$ cat src/rtl/math_seq_if.sv
// math_seq_if: request/response and shared add/sub unit signals of math_seq_ctrl
interface math_seq_if;
  logic        req_valid;
  logic        req_ready;
  logic [1:0]  op;
  logic [7:0]  opa;
  logic [7:0]  opb;
  logic        resp_valid;
  logic        resp_ready;
  logic [15:0] result;
  logic [3:0]  flags;
  logic        illegal;
  logic [7:0]  alu_a;
  logic [7:0]  alu_b;
  logic        alu_sub;
  logic [7:0]  alu_sum;
  logic        alu_cout;
  logic        alu_ovf;
  logic        alu_neg;
  logic        alu_zero;
  modport master (
    output req_valid, op, opa, opb, resp_ready, alu_sum, alu_cout, alu_ovf, alu_neg, alu_zero,
    input  req_ready, resp_valid, result, flags, illegal, alu_a, alu_b, alu_sub
  );
  modport slave (
    input  req_valid, op, opa, opb, resp_ready, alu_sum, alu_cout, alu_ovf, alu_neg, alu_zero,
    output req_ready, resp_valid, result, flags, illegal, alu_a, alu_b, alu_sub
  );
endinterface

$ cat src/rtl/math_seq_ctrl.sv
// math_seq_ctrl: sequences ADD/SUB/CMP/MUL over a shared 8-bit add/sub unit; MUL present only with MATH_SEQ_MUL_EN
module math_seq_ctrl (
  input  logic      clk,
  input  logic      rst,
  math_seq_if.slave bus
);
  localparam logic [1:0] IDLE = 2'd0;
  localparam logic [1:0] EXEC = 2'd1;
  localparam logic [1:0] DONE = 2'd3;
  logic [1:0]  state_q, state_d, op_q, op_d;
  logic [7:0]  a_q, a_d, b_q, b_d;
  logic [15:0] result_q, result_d;
  logic [3:0]  flags_q, flags_d;
  logic        illegal_q, illegal_d;
`ifdef MATH_SEQ_MUL_EN
  localparam logic [1:0] MUL = 2'd2;
  logic [7:0]  hi_q, hi_d, lo_q, lo_d;
  logic [2:0]  cnt_q, cnt_d;
  logic [15:0] prod;
  assign prod = {bus.alu_cout, bus.alu_sum, lo_q[7:1]};
`endif
  assign bus.req_ready  = state_q == IDLE;
  assign bus.resp_valid = state_q == DONE;
  assign bus.result     = result_q;
  assign bus.flags      = flags_q;
  assign bus.illegal    = illegal_q;
  always_comb begin
    state_d     = state_q;
    op_d        = op_q;
    a_d         = a_q;
    b_d         = b_q;
    result_d    = result_q;
    flags_d     = flags_q;
    illegal_d   = illegal_q;
    bus.alu_a   = 8'h00;
    bus.alu_b   = 8'h00;
    bus.alu_sub = 1'b0;
`ifdef MATH_SEQ_MUL_EN
    hi_d        = hi_q;
    lo_d        = lo_q;
    cnt_d       = cnt_q;
`endif
    case (state_q)
      IDLE: if (bus.req_valid) begin
        op_d      = bus.op;
        a_d       = bus.opa;
        b_d       = bus.opb;
        illegal_d = 1'b0;
`ifdef MATH_SEQ_MUL_EN
        state_d   = bus.op == 2'b11 ? MUL : EXEC;
        hi_d      = 8'h00;
        lo_d      = bus.opa;
        cnt_d     = 3'd0;
`else
        state_d   = EXEC;
`endif
      end
      EXEC: begin
        bus.alu_a   = a_q;
        bus.alu_b   = b_q;
        bus.alu_sub = op_q[0] ^ op_q[1];
        state_d     = DONE;
        result_d    = op_q[1] ? 16'h0000 : {8'h00, bus.alu_sum};
        flags_d     = {bus.alu_neg, bus.alu_zero, bus.alu_ovf, bus.alu_cout};
`ifndef MATH_SEQ_MUL_EN
        if (op_q == 2'b11) begin
          result_d  = 16'h0000;
          flags_d   = 4'h0;
          illegal_d = 1'b1;
        end
`endif
      end
`ifdef MATH_SEQ_MUL_EN
      MUL: begin
        bus.alu_a = hi_q;
        bus.alu_b = lo_q[0] ? b_q : 8'h00;
        hi_d      = prod[15:8];
        lo_d      = prod[7:0];
        cnt_d     = cnt_q + 3'd1;
        if (cnt_q == 3'd7) begin
          state_d  = DONE;
          result_d = prod;
          flags_d  = {prod[15], prod == 16'h0000, 1'b0, |prod[15:8]};
        end
      end
`endif
      default: state_d = bus.resp_ready ? IDLE : DONE;
    endcase
  end
  always_ff @(posedge clk) begin
    if (rst) begin
      state_q   <= IDLE;
      op_q      <= 2'b00;
      a_q       <= 8'h00;
      b_q       <= 8'h00;
      result_q  <= 16'h0000;
      flags_q   <= 4'h0;
      illegal_q <= 1'b0;
    end else begin
      state_q   <= state_d;
      op_q      <= op_d;
      a_q       <= a_d;
      b_q       <= b_d;
      result_q  <= result_d;
      flags_q   <= flags_d;
      illegal_q <= illegal_d;
    end
  end
`ifdef MATH_SEQ_MUL_EN
  always_ff @(posedge clk) begin
    if (rst) begin
      hi_q  <= 8'h00;
      lo_q  <= 8'h00;
      cnt_q <= 3'd0;
    end else begin
      hi_q  <= hi_d;
      lo_q  <= lo_d;
      cnt_q <= cnt_d;
    end
  end
`endif
endmodule

$ cat src/flat_wrapper.sv
// flat-port wrapper written by rule: the top's interface ports become plain ports
module math_seq_ctrl_flat 
  (clk, rst, bus_req_valid, bus_op, bus_opa, bus_opb, bus_resp_ready, bus_alu_sum, bus_alu_cout, bus_alu_ovf, bus_alu_neg, bus_alu_zero, bus_req_ready, bus_resp_valid, bus_result, bus_flags, bus_illegal, bus_alu_a, bus_alu_b, bus_alu_sub);
  math_seq_if bus_i ();
  input  logic clk;
  input  logic rst;
  input wire logic [$bits(bus_i.req_valid)-1:0] bus_req_valid;
  input wire logic [$bits(bus_i.op)-1:0] bus_op;
  input wire logic [$bits(bus_i.opa)-1:0] bus_opa;
  input wire logic [$bits(bus_i.opb)-1:0] bus_opb;
  input wire logic [$bits(bus_i.resp_ready)-1:0] bus_resp_ready;
  input wire logic [$bits(bus_i.alu_sum)-1:0] bus_alu_sum;
  input wire logic [$bits(bus_i.alu_cout)-1:0] bus_alu_cout;
  input wire logic [$bits(bus_i.alu_ovf)-1:0] bus_alu_ovf;
  input wire logic [$bits(bus_i.alu_neg)-1:0] bus_alu_neg;
  input wire logic [$bits(bus_i.alu_zero)-1:0] bus_alu_zero;
  output wire logic [$bits(bus_i.req_ready)-1:0] bus_req_ready;
  output wire logic [$bits(bus_i.resp_valid)-1:0] bus_resp_valid;
  output wire logic [$bits(bus_i.result)-1:0] bus_result;
  output wire logic [$bits(bus_i.flags)-1:0] bus_flags;
  output wire logic [$bits(bus_i.illegal)-1:0] bus_illegal;
  output wire logic [$bits(bus_i.alu_a)-1:0] bus_alu_a;
  output wire logic [$bits(bus_i.alu_b)-1:0] bus_alu_b;
  output wire logic [$bits(bus_i.alu_sub)-1:0] bus_alu_sub;
  assign bus_i.req_valid = bus_req_valid;
  assign bus_i.op = bus_op;
  assign bus_i.opa = bus_opa;
  assign bus_i.opb = bus_opb;
  assign bus_i.resp_ready = bus_resp_ready;
  assign bus_i.alu_sum = bus_alu_sum;
  assign bus_i.alu_cout = bus_alu_cout;
  assign bus_i.alu_ovf = bus_alu_ovf;
  assign bus_i.alu_neg = bus_alu_neg;
  assign bus_i.alu_zero = bus_alu_zero;
  assign bus_req_ready = bus_i.req_ready;
  assign bus_resp_valid = bus_i.resp_valid;
  assign bus_result = bus_i.result;
  assign bus_flags = bus_i.flags;
  assign bus_illegal = bus_i.illegal;
  assign bus_alu_a = bus_i.alu_a;
  assign bus_alu_b = bus_i.alu_b;
  assign bus_alu_sub = bus_i.alu_sub;
  math_seq_ctrl u_core (.clk(clk), .rst(rst), .bus(bus_i));
endmodule
$ cat config.mk
export PLATFORM = ihp-sg13g2
export DESIGN_NAME = math_seq_ctrl_flat
export DESIGN_NICKNAME = d
export VERILOG_FILES = /design/src/rtl/math_seq_if.sv /design/src/rtl/math_seq_ctrl.sv /design/src/flat_wrapper.sv
export SDC_FILE = /design/constraint.sdc
export NUM_CORES = 1
export LEC_CHECK = 0
export BUFFER_PORTS_ARGS = -buffer_cell sg13g2_buf_1
export CAP_MARGIN = 10
export CORE_ASPECT_RATIO = 1.1
export CORE_UTILIZATION = 29
export CTS_CLUSTER_DIAMETER = 40
export CTS_CLUSTER_SIZE = 4
export DETAILED_ROUTE_END_ITERATION = 7
export PLACE_DENSITY = 0.54
export REMOVE_ABC_BUFFERS = 1
export SYNTH_ARGS = -nofsm -noshare
export SYNTH_HDL_FRONTEND = slang
export SYNTH_SLANG_ARGS = --single-unit
$ cat constraint.sdc
create_clock -name clk -period 1.93 [get_ports clk]
set_input_delay 0.386 -clock clk [delete_from_list [all_inputs] [get_ports clk]]
set_output_delay 0.386 -clock clk [all_outputs]
set_load 0.05 [all_outputs]
==> reports/qor.csv, run 1 <==
metric;value;unit
status;finished clean;
num_tap_cells;0;
min_period;1.588;ns
final_cell_mix;78 x buf_1, 39 x nor2b_1, 33 x dfrbpq_1, 33 x tiehi, 17 x and2_1;
path_common_cell;buf_1;
setup_viol;0;
globalplace.congestion;0.5149;
yosysUniqueCellTypes;25;
cts_hold_buf;0;
antenna_left;0;
clk_path_buf_depth;2;
path_clk_slew;0.04;ns
dieArea;19470;sq um
io_pins;74;
clock_latency;0.22;ns
area_growth;25.20;%
tightest_slew;0.2458;ns
portBuffers;65;
cp_data_required_time;1.54;ns
diodes;0;
syn_area;3168;sq um
avgSynthCellArea;17.90;sq um
initial_core_util;30.12;%
fp.coreArea;10520;sq um
dpl.cell_count;275;
cp_slowest_cell;dfrbpq_1;
clock_sinks;33;
routedWlPerCell;21.47;um
layout.nets;320;
yosysSeqAreaShare;51.03;%
drt_iter0_drc;31;
synth_top_cell_area_share;51.03;%
crit_path_max_incr_delay;0.23;ns
fmax;629.7;MHz
cts-root-buf;buf_4;
fin_worst_skew;0.003293;ns
grt_pass1_wl;9.576;mm
synthTopCellsByArea;dfrbpq_1 51%, nor2b_1 11%, mux2_2 5.7%;
post-cts-setup-buffers;0;
grt_start_max_net_pins;9;
final_area;3966;sq um
drv_fanout;0;
via_count;1341;
numCtsBuffers;9;
drv_cap;0;
ys_ff_latch;33;
crit_chain;nor2b_1, buf_1, and2_1, buf_1;
rows;28;
path_max_fanout;8;
netlist_instances;177;
drc;0;
ys_warn_count;1;
routed_via_density;4.608;
critPathCaptureType;primary output;
hold_slack;0.2899;ns
synthFlopType;dfrbpq_1;
grt_pass1_vias;1478;
grtUsageTotal;4.536;%
fp.dieW;134.7;um
cts_resized;0;
slew_headroom;90.20;%
dp_hpwl;5.023;mm
fp.dieH;144.6;um
setup_slack;0.3420;ns
synth_top_area_cell;dfrbpq_1;
drt_first_pass_iters;4;
worstSetupPathType;reg2out;
rsz0062_at_grt;no;
leakage;418.3;nW
wirelength;6.248;mm
fin_setup_tns;0;ns
drive_gt1_share;7.904;%
pre_cts_ws;0.5542;ns
critical_path_arrival;1.20;ns
maxSlewViolCount;0;
finalHoldViolCount;0;
place_area;3798;sq um
final_common_cell;buf_1;
grt-ovfl-total;0;
fin_cells;291;
hp-class;reg2reg;
cellPowerDensity;400.6;nW/um^2
ir_worst_vdd;0.002287;V
cts_tree;done;
layout_worst_path_cycle_share;82.28;%
htreeDepth;3;
startpoint_type;flip-flop;
antenna_found_initial;0;
-- layout make-up --
class                   instances  area (sq um)
repair buffers                 80         584.2
flip-flops and latches         33          1617
multi-input cells             121          1299
clock inverters                 7         38.10
fillers                       706          6550
clock buffers                   9         130.6
tie cells                      41         297.6
-- kinds of logic after synthesis --
| family | synth area share (%) |
|---|---|
| flops | 51.03 |
| buf+inv | 7.503 |
| mux | 10.82 |
| simple gates | 25.72 |
| xor+xnor | 0.4582 |
| compound gates | 4.009 |
| other cells | 0.4582 |
-- cell usage after synthesis (all sizes together) (2+ instances only) --
library cell / instances
a21oi: 13
nor2: 2
nand2: 13
nand3: 4
nor2b: 39
dfrbpq: 33
mux2: 18
buf: 21
and2: 18
nand2b: 2
nand3b: 8
-- critical path, delay by kind of cell, from the launching register on --
| kind | cells | cell delay (ns) |
|---|---|---|
| simple gates | 2 | 0.33 |
| buf+inv | 2 | 0.42 |
| flops | 1 | 0.23 |
-- stage by stage --
step | util (%) | power [W]
final | 37.72 | 0.001589
after global routing | 37.72 | 0.001667
after CTS | 37.72 | 0.001611
after detailed placement | 36.11 | 0.001251
after global placement | 36.11 | 0.001250
after floorplan | - | 0.001177
-- report_power, final --
part | switching [W] | internal (W) | total, W
Clock | 0.000170 | 0.000181 | 0.000352
Combinational | 0.000145 | 0.0000923 | 0.000237
Sequential | 0.0000158 | 0.000984 | 0.00100
-- state kept, by name, summed over array words and instances (netlist names) --
| register | flops |
|---|---|
| u_core.a_q | 8 |
| u_core.b_q | 8 |
| u_core.bus.result | 8 |
| u_core.op_q | 2 |
| u_core.bus.flags | 4 |
| u_core.state_q | 2 |
| u_core.bus.illegal | 1 |
-- per-layer routing --
metal / up-vias / share of wire, % / wire [um] / global-route usage [%]
Metal1: 775 / - / - / -
Metal2: 564 / 52 / 3233 / 10.87
Metal3: 2 / 48 / 3006 / 7.565
Metal4: 0 / 0.11 / 7 / 0
Metal5: - / 0 / 0 / 0
-- path summary, 6_finish.rpt --
check | endpoint | slack, ns | start | depth (start not counted)
min reg2reg | u_core.bus.result[6] | 0.29 | u_core.bus.result[6] | 2
max | bus_alu_b[0] | 0.34 | u_core.state_q[0] | 4
min | u_core.bus.result[6] | 0.29 | u_core.bus.result[6] | 2
max reg2reg | u_core.bus.result[4] | 0.78 | u_core.state_q[0] | 5
Note: power is estimated with default switching activity, not from simulation.
==> run 2: changes to the inputs <==
Settings changed: ABC_AREA set to 1, PLACE_DENSITY 0.54 to 0.55.
Clock period 1.93 ns to 1.52 ns, I/O delays scaled along.
==> run 2 against run 1 <==
Wire length rose by 5.4%. Clock skew rose by 0.0023 ns. Combinational power rose by 51%. Sequential cell count did not move. Critical path depth rose by 1. Hold slack got worse by 0.022 ns. Sequential power rose by 30%. Core utilization rose by 0.59 points. Critical path type unchanged. Critical endpoint is now bus_alu_b[5]. Highest routed layer unchanged.
==> reports/qor.csv, run 2 <==
metric;value;unit
status;finished clean;
drv_fanout;0;
avgSynthCellArea;15.00;sq um
muxShareOfSynthArea;0;%
via_count;1493;
drive_gt1_share;4.938;%
layout_worst_path_cycle_share;90.39;%
synth_comb_area_leader;simple AND/OR/NAND/NOR gates;
tightest_slew;0.2418;ns
final_common_cell;buf_1;
final_cell_mix;79 x buf_1, 50 x nor2_1, 33 x dfrbpq_1, 33 x tiehi, 30 x nand2_1;
globalplace.congestion;0.5065;
fp.coreArea;10360;sq um
portBuffers;65;
place_area;3798;sq um
grt_start_max_net_pins;9;
drt_iter0_drc;81;
fp.dieW;133.7;um
finalHoldViolCount;0;
synth_xor_area_share;0;%
routed_via_density;4.608;
io_pins;74;
utilization;38.31;%
netlist_instances;207;
drt_first_pass_iters;4;
fin_setup_tns;0;ns
clock_sinks;33;
wirelength;6.584;mm
antenna_left;0;
dieArea;19180;sq um
rows;28;
dp_hpwl;5.277;mm
grt_pass1_vias;1678;
maxSlewViolCount;0;
syn_area;3104;sq um
fp.dieH;143.5;um
grt-ovfl-total;0;
synth-simple-area-share;36.76;%
numCtsBuffers;9;
setup_viol;0;
ys_warn_count;1;
slew_headroom;90.36;%
ir_worst_vdd;0.007298;V
layout.nets;353;
cts_hold_buf;0;
path_max_fanout;8;
num_tap_cells;0;
area_growth;27.88;%
cts-root-buf;buf_4;
clock_latency;0.22;ns
startpoint_type;flip-flop;
antenna_found_initial;0;
cellPowerDensity;532.7;nW/um^2
diodes;0;
drv_cap;0;
synthTopCellsByArea;dfrbpq_1 52%, nor2_1 12%, nand3b_1 7.4%;
drc;0;
fin_worst_skew;0.005610;ns
rrSetupSlack;0.50;ns
yosysMostFrequentCell;nor2_1;
critPathCaptureType;primary output;
critical_path_arrival;1.07;ns
final_area;3970;sq um
synthFlopType;dfrbpq_1;
hp-class;in2reg;
cp_data_required_time;1.22;ns
synthTopCellsByCount;50 x nor2_1, 33 x dfrbpq_1, 30 x nand2_1, 24 x nor2b_1, 18 x nand3b_1;
synth_top_area_cell;dfrbpq_1;
cts_tree;done;
path_clk_slew;0.04;ns
fmax;727.9;MHz
initial_core_util;29.95;%
ys_ff_latch;33;
rsz0062_at_grt;no;
yosysSeqAreaShare;52.07;%
clk_path_buf_depth;2;
worstSetupPathType;reg2out;
grtUsageTotal;5.124;%
yosysUniqueCellTypes;19;
routedWlPerCell;20.32;um
synth_compound_area_share;3.331;%
leakage;403.3;nW
hold_slack;0.2678;ns
min_period;1.374;ns
grt_pass1_wl;10.43;mm
htreeDepth;3;
synth_top_cell_area_share;52.07;%
## run 2: cell count changes in the layout (fill, tap and decap cells not counted), moves of 3 or more
cell | before | now
nor2b_1 | 39 | 24
nand2_1 | 13 | 30
inv_1 | 7 | 13
and2_1 | 17 | 0
nand3_1 | 4 | 0
nor3_1 | 1 | 9
nand3b_1 | 8 | 18
mux2_1 | 9 | 0
mux2_2 | 9 | 0
a21oi_1 | 13 | 10
nor2_1 | 1 | 50
## run 2: timing repair
item	4_1_cts	5_1_grt
setup buffers	0	0
setup endpoints to repair	0	2
endpoints found under the hold margin	0	0
resized for setup	0	2
## run 2: routing by layer
| metal | wire, um | up-vias | global-route usage [%] |
|---|---|---|---|
| Metal4 | 56 | 0 | 0 |
| Metal1 | - | 860 | - |
| Metal3 | 3074 | 10 | 8.381 |
| Metal2 | 3454 | 623 | 12.65 |
| Metal5 | 0 | - | 0 |
## run 2: path summary, 6_finish.rpt
kind	end	start	cells after the start
min reg2reg	u_core.bus.illegal	u_core.bus.illegal	2
min	u_core.bus.illegal	rst	2
max	bus_alu_b[5]	u_core.state_q[1]	5
max reg2reg	u_core.bus.result[1]	u_core.state_q[1]	7
## run 2: kinds of logic after synthesis
logic type | Yosys count
buffers and inverters | 27
and+or+nand+nor | 134
AOI/OAI and AO/OA | 11
DFF | 33
other | 2
## run 2: final cells by class
| cell class | count | area, sq um |
|---|---|---|
| Tie cell | 41 | 297.6 |
| Multi-Input combinational cell | 145 | 1245 |
| Fill cell | 707 | 6394 |
| Clock inverter | 7 | 38.10 |
| Sequential cell | 33 | 1617 |
| Clock buffer | 9 | 130.6 |
| Timing Repair Buffer | 81 | 591.5 |
| Inverter | 8 | 50.80 |
## run 2: worst max-delay path, stage by stage, from the launching register on
cell and delay [ns]:
dfrbpq_1 0.20, inv_1 0.05, nand2_2 0.11, buf_1 0.18, nor2b_1 0.09, buf_1 0.22
## run 2: power by group
part	total (W)	switching [W]	internal, W
Combinational	0.000359	0.000246	0.000113
Clock	0.000459	0.000227	0.000231
Sequential	0.00130	0.0000252	0.00127
Total	0.00211	0.000498	0.00162
## run 2: through the flow
stage                     setup WS, ns  total power [W]  cells
final                           0.1461         0.002115    324
after CTS                      0.04373         0.002144    324
after global routing          0.002394         0.002238    324
after detailed placement        0.2957         0.001672    308
after global placement          0.3380         0.001669    308
after floorplan                 0.1390         0.001562    227
